==> src/rtl/vga_timing_decoder.sv <==
// vga_timing_decoder: measures VGA stage lengths, detects stable timing,
// and emits active pixels tagged with x/y coordinates.
// Ports: CLOCK_50/RESET_N clock + async reset; PIX_EN sample strobe;
//   VGA_HS/VS/BLANK_N/R/G/B input stream; pix_valid/x/y/rgb pixel out;
//   h_*_len/v_*_len measured stages; locked; timing_err pulse.
module vga_timing_decoder #(
  parameter int H_W = 11,
  parameter int V_W = 10,
  parameter int LOCK_FRAMES = 2
) (
  input  logic           CLOCK_50,
  input  logic           RESET_N,
  input  logic           PIX_EN,
  input  logic           VGA_HS,
  input  logic           VGA_VS,
  input  logic           VGA_BLANK_N,
  input  logic [7:0]     VGA_R,
  input  logic [7:0]     VGA_G,
  input  logic [7:0]     VGA_B,
  output logic           pix_valid,
  output logic [H_W-1:0] pix_x,
  output logic [V_W-1:0] pix_y,
  output logic [23:0]    pix_rgb,
  output logic [H_W-1:0] h_sync_len,
  output logic [H_W-1:0] h_bp_len,
  output logic [H_W-1:0] h_act_len,
  output logic [H_W-1:0] h_fp_len,
  output logic [V_W-1:0] v_sync_len,
  output logic [V_W-1:0] v_bp_len,
  output logic [V_W-1:0] v_act_len,
  output logic [V_W-1:0] v_fp_len,
  output logic           locked,
  output logic           timing_err
);

  typedef enum logic [2:0] {
    S_SEARCH, S_SYNC, S_BP, S_ACT, S_FP
  } st_t;

  localparam int HV_W = 4 * H_W;
  localparam int VEC_W = HV_W + 4 * V_W;
  localparam int M_W = $clog2(LOCK_FRAMES + 1);
  localparam logic [H_W-1:0] H_ONE = H_W'(1);
  localparam logic [V_W-1:0] V_ONE = V_W'(1);
  localparam logic [M_W-1:0] LOCK_TH = M_W'(LOCK_FRAMES - 1);

  function automatic logic [H_W-1:0] h_inc(input logic [H_W-1:0] c);
    return (&c) ? c : c + H_ONE;
  endfunction

  function automatic logic [V_W-1:0] v_inc(input logic [V_W-1:0] c);
    return (&c) ? c : c + V_ONE;
  endfunction

  logic           hs_q, vs_q, bl_q;
  st_t            h_st, v_st, h_nx, v_nx;
  logic [H_W-1:0] hc_sync, hc_bp, hc_act, hc_fp;
  logic [H_W-1:0] hs_n, hb_n, ha_n, hf_n;
  logic [V_W-1:0] vc_sync, vc_bp, vc_act, vc_fp;
  logic [V_W-1:0] vs_b, vb_b, va_b, vf_b;
  logic           line_act, h_seen, frame_bad;
  logic [1:0]     phase;
  logic [VEC_W-1:0] vec_q, fvec;
  logic [M_W-1:0] match_cnt, m_inc;
  logic [HV_W-1:0] cur_h, line_vec, nh;
  logic hs_fall, hs_rise, vs_fall, vs_rise, bl_rise, bl_fall;
  logic line_end, line_diff, frame_end, bad_now, pix_hit;

  assign hs_fall = PIX_EN & hs_q & ~VGA_HS;
  assign hs_rise = PIX_EN & ~hs_q & VGA_HS;
  assign vs_fall = PIX_EN & vs_q & ~VGA_VS;
  assign vs_rise = PIX_EN & ~vs_q & VGA_VS;
  assign bl_rise = PIX_EN & ~bl_q & VGA_BLANK_N;
  assign bl_fall = PIX_EN & bl_q & ~VGA_BLANK_N;

  assign cur_h = {h_sync_len, h_bp_len, h_act_len, h_fp_len};
  assign line_vec = {hc_sync, hc_bp, hc_act, hc_fp};

  always_comb begin
    h_nx = h_st;
    hs_n = hc_sync;
    hb_n = hc_bp;
    ha_n = hc_act;
    hf_n = hc_fp;
    line_end = 1'b0;
    if (hs_fall) begin
      line_end = (h_st == S_FP || h_st == S_BP) && line_act;
      h_nx = S_SYNC;
      hs_n = H_ONE;
      hb_n = '0;
      ha_n = '0;
      hf_n = '0;
    end else if (PIX_EN) begin
      unique case (h_st)
        S_SYNC:
          if (hs_rise) begin
            h_nx = S_BP;
            hb_n = H_ONE;
          end else hs_n = h_inc(hc_sync);
        S_BP:
          if (bl_rise) begin
            h_nx = S_ACT;
            ha_n = H_ONE;
          end else hb_n = h_inc(hc_bp);
        S_ACT:
          if (bl_fall) begin
            h_nx = S_FP;
            hf_n = H_ONE;
          end else ha_n = h_inc(hc_act);
        S_FP: hf_n = h_inc(hc_fp);
        default: ;
      endcase
    end
    nh = line_end ? line_vec : cur_h;
    line_diff = line_end && h_seen && (line_vec != cur_h);
  end

  // A line boundary is credited to the stage of the line it closes;
  // the frame end then sees the counts including that boundary.
  always_comb begin
    v_nx = v_st;
    vs_b = vc_sync;
    vb_b = vc_bp;
    va_b = vc_act;
    vf_b = vc_fp;
    if (hs_fall) begin
      unique case (v_st)
        S_SYNC: vs_b = v_inc(vc_sync);
        S_BP:
          if (line_act) begin
            v_nx = S_ACT;
            va_b = V_ONE;
          end else vb_b = v_inc(vc_bp);
        S_ACT:
          if (!line_act) begin
            v_nx = S_FP;
            vf_b = V_ONE;
          end else va_b = v_inc(vc_act);
        S_FP: vf_b = v_inc(vc_fp);
        default: ;
      endcase
    end
    if (vs_rise && v_nx == S_SYNC) v_nx = S_BP;
    frame_end = vs_fall && (v_st != S_SEARCH);
    if (vs_fall) v_nx = S_SYNC;
    fvec = {nh, vs_b, vb_b, va_b, vf_b};
    bad_now = frame_bad | line_diff;
    m_inc = (&match_cnt) ? match_cnt : match_cnt + 1'b1;
    pix_hit = PIX_EN && VGA_BLANK_N && (h_nx == S_ACT)
              && (v_st == S_BP || v_st == S_ACT);
  end

  always_ff @(posedge CLOCK_50 or negedge RESET_N) begin
    if (!RESET_N) begin
      hs_q <= 1'b0;
      vs_q <= 1'b0;
      bl_q <= 1'b0;
      h_st <= S_SEARCH;
      v_st <= S_SEARCH;
      {hc_sync, hc_bp, hc_act, hc_fp} <= '0;
      {vc_sync, vc_bp, vc_act, vc_fp} <= '0;
      {h_sync_len, h_bp_len, h_act_len, h_fp_len} <= '0;
      {v_sync_len, v_bp_len, v_act_len, v_fp_len} <= '0;
      line_act <= 1'b0;
      h_seen <= 1'b0;
      frame_bad <= 1'b0;
      phase <= 2'd0;
      vec_q <= '0;
      match_cnt <= '0;
      locked <= 1'b0;
      timing_err <= 1'b0;
      pix_valid <= 1'b0;
      pix_x <= '0;
      pix_y <= '0;
      pix_rgb <= '0;
    end else begin
      timing_err <= 1'b0;
      if (PIX_EN) begin
        hs_q <= VGA_HS;
        vs_q <= VGA_VS;
        bl_q <= VGA_BLANK_N;
      end
      if (hs_fall) line_act <= VGA_BLANK_N;
      else if (PIX_EN && VGA_BLANK_N) line_act <= 1'b1;
      h_st <= h_nx;
      v_st <= v_nx;
      {hc_sync, hc_bp, hc_act, hc_fp} <= {hs_n, hb_n, ha_n, hf_n};
      if (vs_fall) {vc_sync, vc_bp, vc_act, vc_fp} <= '0;
      else {vc_sync, vc_bp, vc_act, vc_fp} <= {vs_b, vb_b, va_b, vf_b};
      if (line_end)
        {h_sync_len, h_bp_len, h_act_len, h_fp_len} <= line_vec;
      pix_valid <= pix_hit;
      if (pix_hit) begin
        pix_x <= hc_act;
        pix_y <= vc_act;
        pix_rgb <= {VGA_R, VGA_G, VGA_B};
      end
      if (frame_end) begin
        {v_sync_len, v_bp_len, v_act_len, v_fp_len} <= {vs_b, vb_b, va_b, vf_b};
        frame_bad <= 1'b0;
        h_seen <= 1'b0;
        unique case (phase)
          2'd0: phase <= 2'd1;
          2'd1: begin
            vec_q <= fvec;
            phase <= 2'd2;
          end
          default: begin
            vec_q <= fvec;
            if (fvec == vec_q && !bad_now) begin
              match_cnt <= m_inc;
              locked <= (m_inc >= LOCK_TH);
            end else begin
              match_cnt <= '0;
              locked <= 1'b0;
              timing_err <= 1'b1;
            end
          end
        endcase
      end else begin
        frame_bad <= bad_now;
        h_seen <= h_seen | line_end;
      end
    end
  end

endmodule

==> config.mk <==
export PLATFORM = ihp-sg13g2
export DESIGN_NAME = vga_timing_decoder
export DESIGN_NICKNAME = d
export VERILOG_FILES = /design/src/rtl/vga_timing_decoder.sv
export SDC_FILE = /design/constraint.sdc
export NUM_CORES = 1
export LEC_CHECK = 0
export CELL_PAD_IN_SITES_DETAIL_PLACEMENT = 0
export CELL_PAD_IN_SITES_GLOBAL_PLACEMENT = 1
export CORE_ASPECT_RATIO = 0.8
export CORE_MARGIN = 18
export CORE_UTILIZATION = 33
export CTS_BUF_LIST = sg13g2_buf_16
export DETAILED_ROUTE_END_ITERATION = 10
export DONT_BUFFER_PORTS = 1
export PLACE_DENSITY = 0.65
export SYNTH_ARGS = -nofsm -noshare
export SYNTH_HDL_FRONTEND = slang
export SYNTH_SLANG_ARGS = --single-unit
==> constraint.sdc <==
create_clock -name CLOCK_50 -period 2.56 [get_ports CLOCK_50]
set_input_delay 0.512 -clock CLOCK_50 [delete_from_list [all_inputs] [get_ports CLOCK_50]]
set_output_delay 0.512 -clock CLOCK_50 [all_outputs]
set_load 0.03 [all_outputs]
==> results of run 1 <==
-- worst max-delay path, cell delays in order --
cell and delay (ns):
nand3b_1 0.23, buf_2 0.21, buf_4 0.13, nor3_1 0.15, a21oi_1 0.11, nor4_1 0.20
nand4_1 0.21, nor4_1 0.23, nand4_1 0.25, nor4_2 0.16, mux2_1 0.14
-- power groups by stage --
stage	sequential [mW]	clock, mW	combinational (mW)
floorplan	8.66	0	1.94
global placement	8.92	0	2.55
detailed placement	8.93	0	2.57
CTS	8.88	4.40	2.59
global route	8.97	4.60	2.87
finish	8.87	4.39	2.61
-- metal layers --
layer	track usage	vias up	wire, µm
Metal1	-	6609	-
Metal3	0.1479	332	37350
Metal4	0.002794	8	2266
Metal2	0.1792	6542	35790
Metal5	0	-	119
-- logic make-up (layout without fill, tap and decap cells) --
kind of cell	Yosys count	count (layout)	share of synthesized area
buffers and inverters	332	363	0.08510
AO/OA/AOI/OAI	358	358	0.1117
flip-flops	314	314	0.4948
multiplexers	138	138	0.08055
XOR/XNOR	97	97	0.04529
AND/OR/NAND/NOR	623	623	0.1826
-- worst min path at each step --
stage | from | to | slack [ns]
floorplan | vec_q[35]$_DFFE_PN0P_ | vec_q[35]$_DFFE_PN0P_ | 0.26
global placement | vec_q[35]$_DFFE_PN0P_ | vec_q[35]$_DFFE_PN0P_ | 0.28
detailed placement | vec_q[35]$_DFFE_PN0P_ | vec_q[35]$_DFFE_PN0P_ | 0.28
CTS | vec_q[35]$_DFFE_PN0P_ | vec_q[35]$_DFFE_PN0P_ | 0.29
global route | VGA_B[3] | pix_rgb[3]$_DFFE_PN0P_ | 0.30
finish | vec_q[35]$_DFFE_PN0P_ | vec_q[35]$_DFFE_PN0P_ | 0.29
-- sequential cells by signal, indices dropped and copies added (netlist names), 10 cells and up --
signal	cells
vc_sync	10
hc_sync	11
hc_fp	11
vc_fp	10
vec_q	84
v_fp_len	10
pix_x	11
pix_rgb	24
h_sync_len	11
pix_y	10
hc_bp	11
v_sync_len	10
h_fp_len	11
h_act_len	11
vc_act	10
hc_act	11
v_bp_len	10
h_bp_len	11
vc_bp	10
v_act_len	10
-- repair_timing --
| action | in CTS | in global routing |
|---|---|---|
| endpoints found under the setup margin | 0 | 2 |
| setup buffers | 0 | 1 |
| resized for setup | 0 | 1 |
-- cell type report --
type,instances,area [µm²],share of cell area
flip-flops and latches,314,15380,0.4675
multi-input cells,1216,13060,0.3969
clock buffers,50,2268,0.06892
repair buffers,209,1628,0.04946
inverters,104,567.9,0.01726
-- metrics by stage --
| step | power (mW) | utilization | TNS (ns) | instances |
|---|---|---|---|---|
| after global routing | 16.43 | 0.3528 | 0 | 1893 |
| final | 15.87 | 0.3528 | 0 | 1893 |
| after CTS | 15.87 | 0.3525 | 0 | 1892 |
| after floorplan | 10.61 | - | 0 | 1862 |
| after detailed placement | 11.50 | 0.3282 | -0.2273 | 1842 |
| after global placement | 11.47 | 0.3282 | -0.09372 | 1842 |
-- Yosys cell counts, types with 21 or more instances --
cell type | instances | area [µm²]
xor2_1 | 72 | 1045
nand3_1 | 51 | 462.7
mux2_1 | 138 | 2504
a21oi_1 | 72 | 653.2
buf_2 | 59 | 535.2
inv_1 | 103 | 560.6
nor2b_1 | 36 | 326.6
a21o_1 | 25 | 317.5
a22oi_1 | 35 | 379.7
buf_1 | 142 | 1031
dfrbpq_1 | 314 | 15380
nand4_1 | 52 | 566.1
xnor2_1 | 25 | 362.9
and2_1 | 45 | 408.2
buf_4 | 21 | 304.8
nor3_1 | 33 | 299.4
nand2b_1 | 37 | 335.7
nor4_1 | 38 | 413.7
nor2_1 | 93 | 675.0
o21ai_1 | 213 | 1932
nand2_1 | 167 | 1212
==> reports/results.txt, run 1 <==
Seq cells post-synth: 314
Final hold viol count: 0
CTS max path bufs: 3
Sw frac: 0.2543
Slew Limit Headroom: 0.5176
Commonest non-fill, non-tap cells in the layout: dfrbpq_1 (314), o21ai_1 (213), buf_1 (190)
Residual DRC count: 0
# Taps: 0
Sequential share of power: 0.559
Total gr overflow: 0
Startpoint class of the critical path: input pin
1st-iter DRT viols: 764
Pins over their fanout limit: 0
P_leak: 3959 nW
Seq/Total Area, Yosys: 0.4948
Worst-path clk slew: 0.02 ns
Vias/cell: 7.127
Vias in the first global route: 13740
Hpwl dp: 58.88 mm
Initial antenna violation count: 0
Tot GR Track Use: 0.08185
First-pass GRT wire length: 109.4 mm
Power density cells: 482.3 nW/µm²
Design area: 32910 µm²
Worst R2R Start: vc_sync[1]$_DFF_PN0_
Crit path time final: 2.388 ns
Largest net degree at the start of global routing: 315
Final WL: 75.53 mm
Fin Hold WS: 0.2878 ns
Core Box Area: 93270 µm²
Mapped Cells: 1862
Data required, critical path: 2.72 ns
Place WS: -0.1435 ns
Pre-antenna DRT Iters: 4
Worst path arrival time: 2.55 ns
Skew-Pair Late Insertion Delay: 0.28 ns
Area grow syn2layout: 5.848%
Die X: 379.2 µm
R2R setup slack: 0.20 ns
RSZ-0062 raised after global routing: false
Diode count: 0
Final worst slack: 0.1718 ns
Logic pwr share: 0.165
Status: complete, no violations
Max Cap Viol: 0
Category of the worst setup path capture point: flop
Post-synth design cell area: 31090 µm²
WL/cell: 39.90 µm
H-Tree Depth: 3
GP Congestion: 0.4914
Main synth FF type: dfrbpq_1
Tcrit/Tclk final: 0.9329
Worst Reg2Reg Path Length in Cells: 9
Fillers: 5838
Die Area: 117700 µm²
TritonCTS clock tree: built
Clock Sinks: 314
Critical path endpoint: locked$_DFFE_PN0P_
Netlist cell types: 35
Crit Path Class: input pin to flop
Post-CTS Hold Fix Bufs: 0
TritonCTS Buffers: 49
F_max: 0.4187 GHz
Worst Setup SP: VGA_HS
Hold WC Path Type: flop to flop
Fin nets: 1924
Slew @ Worst Pin: 1.210 ns
Hold-critical path depth: 2
Antenna Violating Nets Remaining: 0
Layout cell share with drive strength beyond 1: 0.04437
Synth Area per Inst: 16.70 µm²
Cell-internal power: 11.83 mW
CP max FO: 8
Fin. max-slew vios: 0
Finish-stage setup viols: 0
Die H: 310.5 µm
Area post-placement: 30610 µm²
Most common cell after layout, fill and taps aside: dfrbpq_1
# rows: 72
Final Skew: 0.007233 ns
Initial Util: 0.3333
Via count: 13490
I/O pins: 162
Clock Power Share: 0.276
Syn nets: 1892
Psw: 4.036 mW
Reg-to-Reg End: locked$_DFFE_PN0P_
Root Driver: buf_16
Synth Warn #: 1
Peak supply drop: 13.60 mV
PortBufs: 0
Note: power is estimated with default switching activity, not from simulation.
==> run 2: changes to the inputs <==
==> constraint.sdc (replaced) <==
create_clock -name CLOCK_50 -period 2.56 [get_ports CLOCK_50]
set_input_delay 0.384 -clock CLOCK_50 [delete_from_list [all_inputs] [get_ports CLOCK_50]]
set_output_delay 0.384 -clock CLOCK_50 [all_outputs]
set_load 0.03 [all_outputs]
==> run 2 against run 1 <==
Against the previous run: count of clock-buffer cells in the layout did not move; global-route usage barely moved; largest cell class unchanged; largest power group unchanged; critical path depth fell by 1; clock power barely moved.
==> reports/results.txt, run 2 (synthesis gave the netlist of run 1 again) <==
Status: complete, no violations
Top flop regs: vec_q (84), pix_rgb (24)
Startpoint class of the critical path: flop
GP Congestion: 0.4997 (+1.7%)
WL/cell: 40.55 µm (+1.6%)
Hpwl dp: 59.25 mm (+0.63%)
Via count: 13400 (-0.67%)
# rows: 72 (unchanged)
Post-CTS Repair Setup Buffers: 0 (unchanged)
Top reg by flops: vec_q
Power density cells: 484.0 nW/µm² (+0.34%)
F_max: 0.4282 GHz (+2.3%)
Worst Setup SP: hs_q$_DFFE_PN0P_
Layout cell share with drive strength beyond 1: 0.04434 (about the same)
RSZ-0062 raised after global routing: false
CP max-delay cell: nor4_1
Max FFs per register: 84 (unchanged)
Crit Path Class: flop to flop
Total gr overflow: 0 (unchanged)
Initial Util: 0.3333 (unchanged)
Max Cap Viol: 0 (unchanged)
Crit path time final: 2.335 ns (-0.05296 ns)
Area post-placement: 30470 µm² (-0.47%)
Diode count: 0 (unchanged)
TritonCTS Buffers: 49 (unchanged)
Final Skew: 0.005855 ns (-0.001378 ns)
Clock Sinks: 314 (unchanged)
Category of the worst setup path capture point: flop
DR WL Metal4: 1.976 mm (-13%)
CP Cell Sequence: nand3b_1 > nor4_2 > buf_1 > buf_1 > mux2_1 > nand4_1 > nor4_1 > nand4_1 > nor4_2 > mux2_1
P_leak: 3959 nW (about the same)
Tot GR Track Use: 0.08178 (about the same)
Die X: 379.2 µm (unchanged)
Data required, critical path: 2.72 ns (about the same)
Post-CTS sizing: 0 (unchanged)
Fin nets: 1903 (-1.1%)
Slew @ Worst Pin: 0.7259 ns (-0.4838 ns)
Setup TNS: 0 ns (unchanged)
Pins over their fanout limit: 0 (unchanged)
I/O pins: 162 (unchanged)
Area grow syn2layout: 5.305%
H-Tree Depth: 3 (unchanged)
Final WL: 75.91 mm (+0.50%)
Worst hold start: PIX_EN
Skew-Pair Late Insertion Delay: 0.28 ns (about the same)
Largest net degree at the start of global routing: 315 (unchanged)
Worst-path clk slew: 0.03 ns (about the same)
CP top delay family: simple AND/OR/NAND/NOR gates
Commonest non-fill, non-tap cells in the layout: dfrbpq_1 (314), o21ai_1 (213), buf_1 (170)
Pwr Total: 15.84 mW (-0.18%)
Vias in the first global route: 13590 (-1.1%)
Metal2 wire length: 36.12 mm (+0.92%)
Worst path arrival time: 2.50 ns (-0.05 ns)
Die H: 310.5 µm (unchanged)
1st-iter DRT viols: 788 (+3.1%)
Pre-antenna DRT Iters: 4 (unchanged)
Tcrit/Tclk final: 0.9122 (-0.02069)
PortBufs: 0 (unchanged)
Peak supply drop: 6.320 mV (-54%)
Metal3 WL: 37.63 mm (+0.74%)
Post-CTS Hold Fix Bufs: 0 (unchanged)
Core Box Area: 93270 µm² (unchanged)
Final hold viol count: 0 (unchanged)
Vias/cell: 7.158 (+0.44%)
Most common cell after layout, fill and taps aside: dfrbpq_1
TritonCTS clock tree: built
CTS max path bufs: 3 (unchanged)
Antenna Violating Nets Remaining: 0 (unchanged)
Worst R2R Start: hs_q$_DFFE_PN0P_
Max stage delay on crit path: 0.32 ns (+0.07 ns)
WP buf/inv: 2 (unchanged)
Die Area: 117700 µm² (unchanged)
Root Driver: buf_16
Fin. max-slew vios: 0 (unchanged)
Residual DRC count: 0 (unchanged)
Slew Limit Headroom: 0.7105 (+0.1929)
Finish-stage setup viols: 0 (unchanged)
CP max FO: 6 (-2)
Design area: 32740 µm² (-0.51%)
First-pass GRT wire length: 109.5 mm (+0.12%)
# Taps: 0 (unchanged)
Hold WC Path Type: input pin to flop
Initial antenna violation count: 0 (unchanged)
run 2: worst paths after layout:
check,end,slack [ns],cells past startpoint
worst max-delay path,locked$_DFFE_PN0P_,0.22,10
worst min-delay path,hs_q$_DFFE_PN0P_,0.19,1
max in group asynchronous,vc_fp[0]$_DFF_PN0_,1.78,0
min in group asynchronous,pix_x[2]$_DFFE_PN0P_,0.27,0
worst min register to register,vec_q[35]$_DFFE_PN0P_,0.29,2
worst max register to register,locked$_DFFE_PN0P_,0.22,10
run 2: per-stage QoR:
| stage | hold slack (ns) | instances | setup slack, ns | utilization |
|---|---|---|---|---|
| 6_report | 0.1923 | 1872 | 0.2247 | 0.3510 |
| 5_1_grt | 0.1665 | 1872 | 0.05817 | 0.3510 |
| 4_1_cts | 0.1691 | 1872 | 0.2553 | 0.3510 |
| 3_5_place_dp | 0.2827 | 1822 | 0.06374 | 0.3267 |
| 3_3_place_gp | 0.2765 | 1822 | 0.1412 | 0.3267 |
| 2_1_floorplan | 0.2625 | 1862 | 0.5001 | - |
run 2: power breakdown:
part           internal [mW]  switching, mW  total [mW]
Clock                   2.84           1.52        4.37
Combinational           1.05           1.58        2.63
Sequential              7.92          0.926        8.85
Total                   11.8           4.02        15.8
run 2: cell type report:
class / count / area [µm²]
multi-input combinational: 1216 / 13060
fill: 5877 / 60540
sequential: 314 / 15380
inverter: 104 / 567.9
timing repair buffer: 188 / 1459
clock buffer: 50 / 2268
run 2: routing by layer:
layer	GRT usage	vias to the layer above	share of wire
Metal1	-	6560	-
Metal2	0.1807	6536	0.48
Metal3	0.1476	293	0.50
Metal4	0.0009194	11	0.026
Metal5	0.0003757	-	0.0024
==> run 3: changes to the inputs <==
--- a/config.mk
+++ b/config.mk
@@ -13,7 +13,7 @@
 export CTS_BUF_LIST = sg13g2_buf_16
 export DETAILED_ROUTE_END_ITERATION = 10
 export DONT_BUFFER_PORTS = 1
-export PLACE_DENSITY = 0.65
+export PLACE_DENSITY = 0.67
 export SYNTH_ARGS = -nofsm -noshare
 export SYNTH_HDL_FRONTEND = slang
 export SYNTH_SLANG_ARGS = --single-unit
==> constraint.sdc (replaced) <==
create_clock -name CLOCK_50 -period 2 [get_ports CLOCK_50]
set_input_delay 0.3 -clock CLOCK_50 [delete_from_list [all_inputs] [get_ports CLOCK_50]]
set_output_delay 0.3 -clock CLOCK_50 [all_outputs]
set_load 0.03 [all_outputs]
==> run 3 against run 2 <==
Against the previous run: the flow now finishes with violations (negative setup slack); final cell count rose by 11%; routed wire length rose by 3.3%; final area increased by 5.6%; critical path depth increased by 3; utilization rose by 2.0 points; non-clock buffer count is 200 higher; power up 30%; via count increased by 6.1%; register-to-register slack worse by 0.36 ns; first-iteration DRC count up 25%; combinational power rose by 44%; sequential share of layout area decreased by 2.5 points; critical endpoint is now timing_err$_DFF_PN0_; largest power group unchanged.
==> reports/results.txt, run 3 (synthesis gave the netlist of run 1 again) <==
H-Tree Depth: 3 (unchanged)
GP Congestion: 0.5305 (+6.2%)
Total gr overflow: 0 (unchanged)
Largest net degree at the start of global routing: 315 (unchanged)
TritonCTS Buffers: 49 (unchanged)
Initial Util: 0.3333 (unchanged)
F_max: 0.4674 GHz (+9.1%)
Vias in the first global route: 14610 (+7.5%)
Crit Path Class: flop to flop
DR WL Metal4: 2.845 mm (+44%)
Most common cell after layout, fill and taps aside: buf_1
Storage cell area: 15380 µm² (unchanged)
Clock Sinks: 314 (unchanged)
1st-iter DRT viols: 985 (+25%)
Fin. max-slew vios: 0 (unchanged)
Tcrit/Tclk final: 1.070 (+0.1576)
Finish-stage setup viols: 2 (+2)
# Taps: 0 (unchanged)
# rows: 72 (unchanged)
RSZ-0062 raised after global routing: true
Area post-placement: 32010 µm² (+5.0%)
Worst-path clk slew: 0.03 ns (about the same)
Top reg by flops: vec_q
Design area: 34560 µm² (+5.6%)
Final hold viol count: 0 (unchanged)
Final Skew: 0.007555 ns (+0.001700 ns)
Final worst slack: -0.1396 ns (-0.3643 ns)
Die X: 379.2 µm (unchanged)
Fillers: 5813 (-1.1%)
Peak supply drop: 9.720 mV (+54%)
TritonCTS clock tree: built
Tot GR Track Use: 0.08486 (+0.003074)
Metal3 WL: 38.00 mm (+0.99%)
Hold WC Path Type: input pin to flop
Startpoint class of the critical path: flop
Pre-antenna DRT Iters: 5 (+1)
Layout cell share with drive strength beyond 1: 0.06708 (+0.02275)
Slew @ Worst Pin: 0.4308 ns (-0.2951 ns)
Via count: 14220 (+6.1%)
Worst hold start: PIX_EN
Reg-to-Reg End: timing_err$_DFF_PN0_
Worst Reg2Reg Path Length in Cells: 13 (+3)
WL/cell: 37.83 µm (-6.7%)
Core Box Area: 93270 µm² (unchanged)
Worst path arrival time: 2.30 ns (-0.20 ns)
Commonest non-fill, non-tap cells in the layout: buf_1 (333), dfrbpq_1 (314), o21ai_1 (213)
Die H: 310.5 µm (unchanged)
Post-CTS Hold Fix Bufs: 0 (unchanged)
Top flop regs: vec_q (84), pix_rgb (24)
Area of the multi-input gates: 13210 µm² (+1.2%)
Hold-critical path depth: 1 (unchanged)
Pwr Total: 20.63 mW (+30%)
Hpwl dp: 61.56 mm (+3.9%)
First-pass GRT wire length: 114.0 mm (+4.1%)
Max Cap Viol: 0 (unchanged)
Slew Limit Headroom: 0.8282 (+0.1177)
Status: finished with violations
Power density cells: 597.0 nW/µm² (+23%)
Category of the worst setup path capture point: flop
Vias/cell: 6.862 (-4.1%)
Diode count: 0 (unchanged)
CP max FO: 8 (+2)
P_leak: 3863 nW (-2.4%)
Antenna Violating Nets Remaining: 0 (unchanged)
Skew-Pair Late Insertion Delay: 0.28 ns (about the same)
Data required, critical path: 2.16 ns (-0.56 ns)
Setup TNS: -0.2780 ns (-0.2780 ns)
R2R setup slack: -0.14 ns (-0.36 ns)
Area grow syn2layout: 11.17%
Final WL: 78.39 mm (+3.3%)
Residual DRC count: 0 (unchanged)
Initial antenna violation count: 0 (unchanged)
CTS max path bufs: 3 (unchanged)
Violated checks: negative setup slack
Metal2 wire length: 37.01 mm (+2.5%)
Root Driver: buf_16
Hold Path End: hc_fp[0]$_DFFE_PN0P_
Max FFs per register: 84 (unchanged)
PortBufs: 0 (unchanged)
Crit path time final: 2.140 ns (-0.1957 ns)
Util after Layout: 0.3705 (+0.01955)
Pins over their fanout limit: 0 (unchanged)
Highest routing layer actually used: Metal5
Fin nets: 2103 (+11%)
I/O pins: 162 (unchanged)
Die Area: 117700 µm² (unchanged)
Worst R2R Start: hs_q$_DFFE_PN0P_
## run 3: cell types whose count changed in the layout (fill, tap and decap cells not counted), moves of 3 or more
cell / delta
buf_1: +163
buf_2: +22
buf_4: +7
buf_8: +8
nor3_1: -3
nor3_2: +3
nor4_1: -10
nor4_2: +10
## run 3: per-layer routing
metal | vias up | GRT usage
Metal3 | 423 | 0.1511
Metal4 | 16 | 0.001202
Metal5 | - | 0.001763
Metal1 | 6988 | -
Metal2 | 6791 | 0.1881
## run 3: worst max-delay path, stage by stage, from the launching register on
cell      delay (ns)
dfrbpq_1        0.18
nand3b_1        0.15
buf_8           0.13
buf_8           0.09
buf_8           0.09
nor4_2          0.13
mux2_1          0.22
a22oi_1         0.10
nand4_1         0.20
nor4_2          0.18
nand4_1         0.21
nor4_2          0.20
buf_1           0.12
nor2_1          0.03
## run 3: worst max path at each step
stage,from,end,slack (ns),depth (start not counted)
3_3_place_gp,PIX_EN,timing_err$_DFF_PN0_,-0.34,12
4_1_cts,hs_q$_DFFE_PN0P_,timing_err$_DFF_PN0_,-0.08,13
3_5_place_dp,PIX_EN,locked$_DFFE_PN0P_,-0.40,11
5_1_grt,hs_q$_DFFE_PN0P_,timing_err$_DFF_PN0_,-0.25,13
2_1_floorplan,VGA_HS,locked$_DFFE_PN0P_,0.02,13
6_report,hs_q$_DFFE_PN0P_,timing_err$_DFF_PN0_,-0.14,13
## run 3: repair_timing
| action | CTS | global route |
|---|---|---|
| endpoints found under the setup margin | 4 | 59 |
| gates resized for setup | 13 | 18 |
| pin swaps | 18 | 20 |
| setup buffers | 7 | 5 |
## run 3: layout make-up
class                           count  area share
Clock buffer                       50     0.06562
Timing Repair Buffer              388     0.09061
Sequential cell                   314      0.4451
Multi-Input combinational cell   1216      0.3822
Inverter                          104     0.01643
## run 3: metrics by stage
| stage | hold slack, ns | setup WS (ns) | instances |
|---|---|---|---|
| floorplan | 0.2625 | 0.02411 | 1862 |
| global placement | 0.2736 | -0.3446 | 2011 |
| detailed placement | 0.2837 | -0.4019 | 2011 |
| CTS | 0.09122 | -0.07728 | 2068 |
| global route | 0.08613 | -0.2517 | 2072 |
| finish | 0.1185 | -0.1396 | 2072 |
## run 3: report_power, final
| group | switching (mW) | internal (mW) |
|---|---|---|
| clock network | 1.95 | 3.64 |
| logic | 2.22 | 1.58 |
| registers | 1.09 | 10.1 |
